## config.mk

```make
export PLATFORM = asap7
export DESIGN_NAME = cdc_hs_tx
export DESIGN_NICKNAME = d
export VERILOG_FILES = /design/src/rtl/cdc_hs_tx.sv
export SDC_FILE = /design/constraint.sdc
export NUM_CORES = 1
export LEC_CHECK = 0
export BUFFER_PORTS_ARGS = -buffer_cell BUFx2_ASAP7_75t_R
export CORE_MARGIN = 1.2
export CORE_UTILIZATION = 53
export CORNER = BC
export DETAILED_ROUTE_END_ITERATION = 10
export PLACE_DENSITY = 0.94
export SKIP_CTS_REPAIR_TIMING = 1
export SLEW_MARGIN = 20
export SYNTH_ARGS = -nofsm -noshare
export SYNTH_HDL_FRONTEND = slang
export SYNTH_SLANG_ARGS = --single-unit
```

## constraint.sdc

```tcl
# times in ps, capacitances in fF
create_clock -name clk -period 290 [get_ports clk]
set_input_delay 29 -clock clk [delete_from_list [all_inputs] [get_ports clk]]
set_output_delay 29 -clock clk [all_outputs]
set_load 10 [all_outputs]
```

## src/rtl/cdc_hs_tx.sv

```systemverilog
// Source-domain side of a 4-phase req/ack bundled-data clock-domain crossing.
// Optional watchdog flag enabled by defining CDC_HS_TX_TIMEOUT_EN.
module cdc_hs_tx #(
    parameter int W           = 32,
    parameter int SYNC_STAGES = 2,
    parameter int TIMEOUT     = 1024
) (
    input  logic         clk,
    input  logic         rst_n,
    input  logic         in_vld,
    output logic         in_rdy,
    input  logic [W-1:0] in_data,
    output logic         cdc_req,
    output logic [W-1:0] cdc_data,
    input  logic         cdc_ack
`ifdef CDC_HS_TX_TIMEOUT_EN
    ,
    output logic         err_timeout
`endif
);

    typedef enum logic [1:0] {
        ST_IDLE = 2'd0,
        ST_REQ  = 2'd1,
        ST_ACK  = 2'd2
    } state_t;

    state_t                 state_r;
    logic                   req_r;
    logic [W-1:0]           data_r;
    logic [SYNC_STAGES-1:0] sync_r;
    logic                   ack_s;
    logic                   in_rdy_s;
    logic                   state_chg_s;

    assign ack_s    = sync_r[SYNC_STAGES-1];
    assign in_rdy_s = (state_r == ST_IDLE) && !ack_s;
    assign in_rdy   = in_rdy_s;
    assign cdc_req  = req_r;
    assign cdc_data = data_r;

    // Plain flop chain for the asynchronous acknowledge; cdc_ack feeds the first flop directly.
    always_ff @(posedge clk or negedge rst_n) begin
        if (!rst_n) begin
            sync_r <= '0;
        end else begin
            sync_r <= {sync_r[SYNC_STAGES-2:0], cdc_ack};
        end
    end

    // Handshake FSM; payload and request are only ever loaded on acceptance in IDLE.
    always_ff @(posedge clk or negedge rst_n) begin
        if (!rst_n) begin
            state_r <= ST_IDLE;
            req_r   <= 1'b0;
            data_r  <= '0;
        end else begin
            case (state_r)
                ST_IDLE: begin
                    if (in_vld && in_rdy_s) begin
                        data_r  <= in_data;
                        req_r   <= 1'b1;
                        state_r <= ST_REQ;
                    end
                end
                ST_REQ: begin
                    if (ack_s) begin
                        req_r   <= 1'b0;
                        state_r <= ST_ACK;
                    end
                end
                ST_ACK: begin
                    if (!ack_s) begin
                        state_r <= ST_IDLE;
                    end
                end
                default: begin
                    req_r   <= 1'b0;
                    state_r <= ST_IDLE;
                end
            endcase
        end
    end

    // Flags the cycles in which the FSM takes a transition.
    always_comb begin
        state_chg_s = 1'b0;
        case (state_r)
            ST_IDLE: state_chg_s = in_vld && in_rdy_s;
            ST_REQ:  state_chg_s = ack_s;
            ST_ACK:  state_chg_s = !ack_s;
            default: state_chg_s = 1'b1;
        endcase
    end

`ifdef CDC_HS_TX_TIMEOUT_EN
    localparam int CW = (TIMEOUT < 1) ? 1 : $clog2(TIMEOUT + 1);
    localparam logic [CW-1:0] TO_MAX = CW'(TIMEOUT);

    logic [CW-1:0] cnt_r;
    logic [CW-1:0] cnt_nxt_s;
    logic          err_r;

    assign err_timeout = err_r;

    // Per-state dwell counter; saturates so the flag can never be missed.
    always_comb begin
        cnt_nxt_s = cnt_r;
        if (state_chg_s) begin
            cnt_nxt_s = '0;
        end else if ((state_r != ST_IDLE) && (cnt_r != TO_MAX)) begin
            cnt_nxt_s = cnt_r + CW'(1);
        end else begin
            cnt_nxt_s = cnt_r;
        end
    end

    // Counter and sticky flag; the flag only observes, it never aborts the handshake.
    always_ff @(posedge clk or negedge rst_n) begin
        if (!rst_n) begin
            cnt_r <= '0;
            err_r <= 1'b0;
        end else begin
            cnt_r <= cnt_nxt_s;
            if (cnt_nxt_s == TO_MAX) begin
                err_r <= 1'b1;
            end else begin
                err_r <= err_r;
            end
        end
    end
`else
    logic unused_s;
    assign unused_s = state_chg_s;
`endif

endmodule

```

Word-level counts from Yosys, hierarchy flattened
Index checks and enable logic that the tools add are counted.
Widths: inputs -> output; s select.

operators by class
  $add $sub $neg = 0
  multiply operators = 0
  div/mod/pow operators = 0
  magnitude comparators = 0
  eq/ne operators = 5
  shift operators = 0
  multiplexer cells = 7
  bitwise logic cells = 1
  reductions and logical operators = 7

operator list
  kind                number
  $mux 2              3
  $pmux 2 s3          1
  $reduce_and 3->1    2
  $ne 2x2->1 const B  2
  $pmux 1 s3          1
  $eq 2x1->1 const B  1
  $eq 2x2->1 const B  1
  $logic_and 1x1->1   2
  $logic_not 2->1     1
  $mux 1              2
  $ne 2x1->1 const B  1
  $reduce_and 2->1    1
  $logic_not 1->1     1
  $not 1->1           1

word-level totals
  register bits = 37
  bits in latches = 0
  RAM bits = 0
  bits in read-only memories = 0
  input port bits = 36
  output and inout bits = 34
  logic and storage cells = 24
  memories kept = 0

Depth between registers and ports, before layout
Gate-level depths: netlist of run 1.

  depth in word-level cells = 5
  mapped depth = 5

Worst setup path after synthesis of run 1
OpenSTA, ideal clock, no wires.

  path type = register -> register
  from = reg state_r[0]
  to = reg data_r[18], in the netlist cdc_data[18]
  data arrival time = 133.1 ps
  required time = 275.2 ps
  path slack = 142.2 ps
  stages on the path, launching flop included = 5
  buffers on the path = 2
  period minus slack after synthesis = 147.8 ps
  path through = DFFASRHQNx1 -> AND4x1 -> BUFx6f -> BUFx3 -> OA21x2

on the way
  cells in the longest elaborated chain, start to end = 4

RTL lines
  element                       RTL line  RTL
  start, declared               28        state_t state_r;
  start signal, assigned        54        state_r <= ST_IDLE;
  start signal, assigned        63        state_r <= ST_REQ;
  start signal, assigned        69        state_r <= ST_ACK;
  $logic_not 2->1 *             37, 58
  $logic_and 1x1->1             37        assign in_rdy_s = (state_r == ST_IDLE) && !ack_s;
  $logic_and 1x1->1             n/a
  $reduce_and 2->1 (no line) *  n/a
  end signal, assigned          61        data_r <= in_data;
  end, declared                 30        logic [W-1:0] data_r;

Every way passes the cells marked *; elsewhere a longest branch is shown, timed or not.
A chain may end at the register's enable or synchronous reset.

Worst setup path in the final report of run 1
  from = reg sync_r[1]
  to = reg data_r[7], in the netlist cdc_data[7]

on the way
  cells in the longest elaborated chain, start to end = 4

RTL lines
  element                     RTL line  RTL
  start, declared             31        logic [SYNC_STAGES-1:0] sync_r;
  start signal, assigned      47        sync_r <= {sync_r[SYNC_STAGES-2:0], cdc_ack};
  $logic_not 1->1             n/a
  $logic_and 1x1->1           37
  $logic_and 1x1->1           n/a
  $reduce_and 2->1 (no line)  n/a

No other way between the ends.

==> impl_metrics.yaml, run 1 <==
detailed_routing:
  m4_length_um: 68
  post_drt_wl_per_cell_um: 1.40
  ant_nets: 0
  drtIter0Drc: 22
  drc: 0
  wl_m3_um: 218
  vias: 1693
  detail_route.vias_per_cell: 5.18
  totalWireLength_um: 458
  m2Wirelength_um: 142
  firstDrtPassIters: 2
  top_layer_used: "M5"
pwr:
  cellPowerDensity_nw_per_um2: 22500
  p_total_uw: 734
  leakage_nw: 13.5
  seqPwrFrac_pct: 36.1
  p_sw_uw: 338
  power_frac_clock_pct: 14.5
  switching_share_pct: 46.1
  p_int_uw: 396
  power_frac_comb_pct: 49.4
  ir_worst_vdd_mv: 3.90
worst_setup_path:
  cp_top_family: "simple AND/OR/NAND/NOR gates"
  worstPathRequired_ps: 315
  slowest_delay_ps: 64
  setup.worst_path.start: "sync_r[1]$_DFF_PN0_"
  worstPathMaxFanout: 25
  setup.worst_path.class: "flip-flop to flip-flop"
  r2r-start: "sync_r[1]$_DFF_PN0_"
  slowest_stage: "AND4x2"
  crit_path_start_kind: "flip-flop"
  crit_arrival_ps: 220
  timing.critical_path.buf_inv: 1
  path_cells: "AND4x2 -> BUFx6f -> AO21x2"
  endpoint_kind: "flip-flop"
worst_hold_path:
  hold_path_class: "input pin to flip-flop"
  worstHoldStart: "in_data[29]"
sta:
  slew_headroom_pct: 62.7
  rsz0062_at_grt: "no"
  hold_viol_final: 0
  report.final.slew_viol_count: 0
  fin_crit_ps: 195
  max_slew.worst_pin.slew_ps: 119
  clock_skew_ps: 3.36
  setup_violations: 0
  fmaxAchievable_ghz: 5.12
  fin_crit_sh_pct: 67.4
  fin_setup_tns_ps: 0
synth:
  synth_seq_area_share_pct: 60.1
  synth_area_per_cell_um2: 0.153
  synthTopCellsByArea: "DFFASRHQNx1 (60%), NOR2x1 (12%), AO21x2 (8.7%)"
  synth.top_cell.area_share_pct: 60.1
  ys_seq_elements: 37
  synth_warnings: 1
  yosysTopAreaCell: "DFFASRHQNx1"
  synth_area_um2: 23.3
  netlist_instances: 153
  synth.distinct_cells: 16
floorplan:
  io_pins: 70
  design.core.area_um2: 42.7
  die_h_um: 9.04
  die-width_um: 9.04
  start_util_pct: 54.7
  dieArea_um2: 81.6
  rows: 24
layout:
  multi_input_area_um2: 6.66
  seqCellArea_um2: 14.0
  fin_nets: 314
  fillers: 216
  drive_gt1_share_pct: 43.7
  diodes: 0
  syn_to_final_growth_pct: 39.6
clock_tree:
  cts_buffer_depth: 2
  cts_tree: "built"
  numCtsBuffers: 5
  htreeDepth: 2
  cts_root_buffer: "BUFx2"
  clkSinkCount: 37
  clock_latency_ps: 38
  clkTransAtPathRegs_ps: 25
place:
  dp_hpwl_um: 341
  place_congestion: 0.531
  portBuffers: 69
grt:
  grt_pass1_wl_um: 698
  grt_remaining_overflow: 0
  grt_start_max_net_pins: 38
  grt_usage_pct: 6.93
  grt_pass1_vias: 1584
job:
  drv_cap: 0
status:
  status: "completed"
-- layer usage --
metal | up-vias | GRT usage (%)
M1 | 665 | -
M2 | 859 | 13.5
M3 | 132 | 12.4
M4 | 37 | 5.28
M5 | 0 | 3.46
M6 | 0 | 0
M7 | - | 0
-- through the flow --
step / area [um2] / cells / setup slack (ps) / hold WS [ps] / utilization, %
finish: 32.6 / 327 / 94.7 / 2.81 / 76.3
floorplan: 24.9 / 189 / 142 / 12.1 / -
global route: 32.6 / 327 / 90.1 / -0.0405 / 76.3
detailed placement: 30.6 / 301 / 95.2 / 30.1 / 71.7
global placement: 30.6 / 301 / 101 / 30.1 / 71.7
CTS: 31.3 / 309 / 93.5 / -13.5 / 73.3
-- cells by family (layout without fill, tap and decap cells) --
kind of cell / count (synthesis) / in the layout / share of synthesized area (%)
compound gates: 35 / 35 / 14.6
buf+inv: 44 / 134 / 11.2
simple gates: 35 / 35 / 13.2
flops: 37 / 37 / 60.1
xor+xnor: 1 / 1 / 0.687
other cells: 1 / 37 / 0.187
-- power by group through the flow --
stage               Combinational (mW)  Clock (mW)  Sequential, mW
detailed placement               0.358           0           0.270
CTS                              0.358       0.108           0.265
finish                           0.363       0.107           0.265
floorplan                        0.286           0           0.266
global route                     0.376       0.114           0.269
global placement                 0.355           0           0.269
-- registers in the layout, indices dropped and copies added (netlist names) --
register	cells
sync_r	2
cdc_data	32
cdc_req	1
state_r	2
-- synth_stat cells, drive strengths merged --
cell,number
NAND2,2
NOR2,31
AND3,1
DFFASRHQN,37
AND4,1
AO21,32
INV,37
OA211,1
BUF,7
XNOR2,1
OA21,2
TIEHI,1
-- worst reg2reg max path, stage by stage, from the launching register on --
cell	delay, ps
DFFASRHQNx1	55
AND4x2	64
BUFx6f	37
AO21x2	27
-- worst paths after layout --
path	depth (start not counted)	end	slack, ps
max in group asynchronous	1	cdc_data[5]$_DFFE_PN0P_	256
setup / recovery	3	cdc_data[7]$_DFFE_PN0P_	95
hold / removal	2	cdc_data[29]$_DFFE_PN0P_	3
min in group asynchronous	1	cdc_data[20]$_DFFE_PN0P_	8
hold reg to reg	1	sync_r[1]$_DFF_PN0_	32
setup reg to reg	3	cdc_data[7]$_DFFE_PN0P_	95
-- layout by cell type (no fill, tap or decap), drive strengths merged --
master      n
OA211       1
BUF        96
XNOR2       1
OA21        2
AO21       32
AND4        1
INV        38
DFFASRHQN  37
NOR2       31
TIEHI      37
NAND2       2
AND3        1
-- layout make-up --
cell class | instances | share of cell area [%]
multi-input combinational | 71 | 20.4
inverter | 37 | 4.97
sequential | 37 | 43.0
clock buffer | 7 | 1.88
timing repair buffer | 89 | 20.2
tap | 48 | 4.30
tie | 37 | 4.97
clock inverter | 1 | 0.224
Note: power is estimated with default switching activity, not from simulation.
==> inputs of run 2 (changes only) <==
- ABC_AREA: not set -> 1
- PLACE_DENSITY: 0.94 -> 0.91
- clock period: 290 -> 190 ps (I/O delays scaled with it)
==> run 2 against run 1 <==
Against the previous run: global-route usage is essentially flat; flip-flop and latch count unchanged; sequential share of layout area shrank 8.7 points; non-clock buffer count is 24 higher; highest routed layer unchanged.
==> impl_metrics.yaml, run 2 <==
sta:
  fmaxAchievable_ghz: 5.57
  rsz0062_at_grt: "no"
  report.final.slew_viol_count: 0
  fin_crit_ps: 179
  clock_skew_ps: 2.68
  hold-worst-slack_ps: 5.74
  setup_violations: 0
  fin_setup_tns_ps: 0
  hold_viol_final: 0
  max_slew.worst_pin.slew_ps: 126
  slew_headroom_pct: 60.5
  fin_crit_sh_pct: 94.4
worst_setup_path:
  ff2ff_path_depth: 4
  slowest_stage: "DFFASRHQNx1"
  crit_arrival_ps: 160
  worstPathMaxFanout: 5
  path_cells: "NAND2x2 -> NOR2x2 -> BUFx2"
  crit_path_start_kind: "flip-flop"
  setup.worst_path.class: "flip-flop to primary output"
  r2r-end: "cdc_data[1]$_DFFE_PN0P_"
  r2r_slack_ps: 23
  r2r-start: "state_r[1]$_DFFE_PN0P_"
  cp_top_family: "flip-flops"
  worstSetupPathDepth: 3
  slowest_delay_ps: 62
  timing.critical_path.buf_inv: 1
  worstPathRequired_ps: 171
  endpoint_kind: "primary output"
clock_tree:
  clkTransAtPathRegs_ps: 23
  cts_tree: "built"
  cts_buffer_depth: 2
  clock_latency_ps: 37
  cts_root_buffer: "BUFx2"
  htreeDepth: 2
  numCtsBuffers: 5
  clkSinkCount: 37
layout:
  layout_common_cells: "BUFx2 (113), DFFASRHQNx1 (37), TIEHIx1 (37)"
  final_area_um2: 40.9
  fin_nets: 372
  diodes: 0
  drive_gt1_share_pct: 38.3
  largest_register_ffs: 32
  syn_to_final_growth_pct: 32.4
  final_common_cell: "BUFx2"
synth:
  yosysMostFrequentCell: "DFFASRHQNx1"
  synth_area_per_cell_um2: 0.160
  netlist_instances: 193
  synth_warnings: 1
  synth_seq_area_share_pct: 45.4
  synthArstFlopShare_pct: 100
  synth.top_cell.area_share_pct: 45.4
  ys.flop_type: "DFFASRHQNx1"
  synthTopCellsByArea: "DFFASRHQNx1 (45%), NAND3x1 (17%), OAI21x1 (12%)"
  synth_area_um2: 30.9
  ys_seq_elements: 37
  yosysTopAreaCell: "DFFASRHQNx1"
  synth.distinct_cells: 18
  synth_common_cells: "DFFASRHQNx1 (37), INVx1 (36), NAND3x1 (33), OAI21x1 (33), NAND2x1 (31)"
grt:
  grt_usage_pct: 6.96
  grt_remaining_overflow: 0
  grt_start_max_net_pins: 38
  grt_pass1_wl_um: 885
  grt_pass1_vias: 1972
detailed_routing:
  m4_length_um: 67
  drtIter0Drc: 26
  top_layer_used: "M5"
  detail_route.vias_per_cell: 5.45
  wl_m3_um: 293
  vias: 2129
  drc: 0
  totalWireLength_um: 584
  firstDrtPassIters: 4
  post_drt_wl_per_cell_um: 1.49
  ant_nets: 0
  m2Wirelength_um: 181
pwr:
  power_frac_clock_pct: 13.9
  p_int_uw: 531
  power_frac_comb_pct: 53.0
  p_sw_uw: 511
  leakage_nw: 18.6
  seqPwrFrac_pct: 33.1
  ir_worst_vdd_mv: 4.62
  switching_share_pct: 49.0
  cellPowerDensity_nw_per_um2: 25500
floorplan:
  rows: 27
  dieArea_um2: 101
  design.core.area_um2: 55.1
  die-width_um: 10.0
  io_pins: 70
  die_h_um: 10.0
  start_util_pct: 56.0
status:
  status: "completed"
worst_hold_path:
  holdPathEnd: "cdc_data[23]$_DFFE_PN0P_"
  hold_path_depth: 4
  hold_path_class: "input pin to flip-flop"
  worstHoldStart: "in_data[23]"
place:
  placed_area_um2: 37.6
  dp_hpwl_um: 430
  place_congestion: 0.553
  portBuffers: 69
job:
  drv_cap: 0
run 2: changes by cell type after synthesis, sizes merged, moves of 6 or more:
cell and delta:
AO21 -31, BUF +6, NAND2 +32, NAND3 +33
NOR2 -30, OAI21 +33
run 2: how the worst max path moves through the flow:
| stage | start | endpoint | slack (ps) |
|---|---|---|---|
| floorplan | state_r[0]$_DFFE_PN0P_ | cdc_data[3]$_DFFE_PN0P_ | 36 |
| global placement | state_r[1]$_DFFE_PN0P_ | cdc_data[26]$_DFFE_PN0P_ | 31 |
| detailed placement | state_r[1]$_DFFE_PN0P_ | cdc_data[1]$_DFFE_PN0P_ | 29 |
| CTS | state_r[1]$_DFFE_PN0P_ | in_rdy | 10 |
| global route | state_r[1]$_DFFE_PN0P_ | in_rdy | 4 |
| finish | state_r[1]$_DFFE_PN0P_ | in_rdy | 11 |
run 2: area by class of cell:
cell class	count	area, um2
tap	54	1.57
tie	37	1.62
inverter	37	1.63
timing repair buffer	113	8.59
fill	290	14.3
sequential	37	14.0
multi-input combinational	105	12.8
clock buffer	8	0.583
run 2: kinds of logic (layout without fill, tap and decap cells):
logic type,after synthesis,after routing,share of synthesized area [%]
buffers and inverters,50,158,12.8
other,1,37,0.142
DFF,37,37,45.4
AOI/OAI and AO/OA,36,36,13.5
and+or+nand+nor,69,69,28.1
run 2: power groups by stage:
stage / clock (mW) / sequential, mW / combinational, mW
after floorplan: 0 / 0.351 / 0.445
after global placement: 0 / 0.352 / 0.534
after detailed placement: 0 / 0.353 / 0.539
after CTS: 0.148 / 0.345 / 0.539
after global routing: 0.155 / 0.348 / 0.574
final: 0.145 / 0.345 / 0.552
run 2: metrics by stage:
stage                     setup WS [ps]  cells  utilization (%)  power (mW)
after floorplan                    36.2    229                -       0.796
after global placement             31.1    347             68.3       0.886
after detailed placement           29.5    347             68.3       0.892
after CTS                          9.51    355             69.4        1.03
after global routing               3.95    391             74.1        1.08
final                              10.5    391             74.1        1.04
run 2: metal layers:
metal	track usage, %	vias up
M3	13.7	126
M1	-	846
M4	3.41	40
M2	13.7	1117
M5	3.33	0
M7	0	-
M6	0	0
run 2: tightest hold or removal path, cell delays in order:
cell	delay, ps
BUFx2	10
BUFx2	13
NAND3x1	9
NAND2x1	6
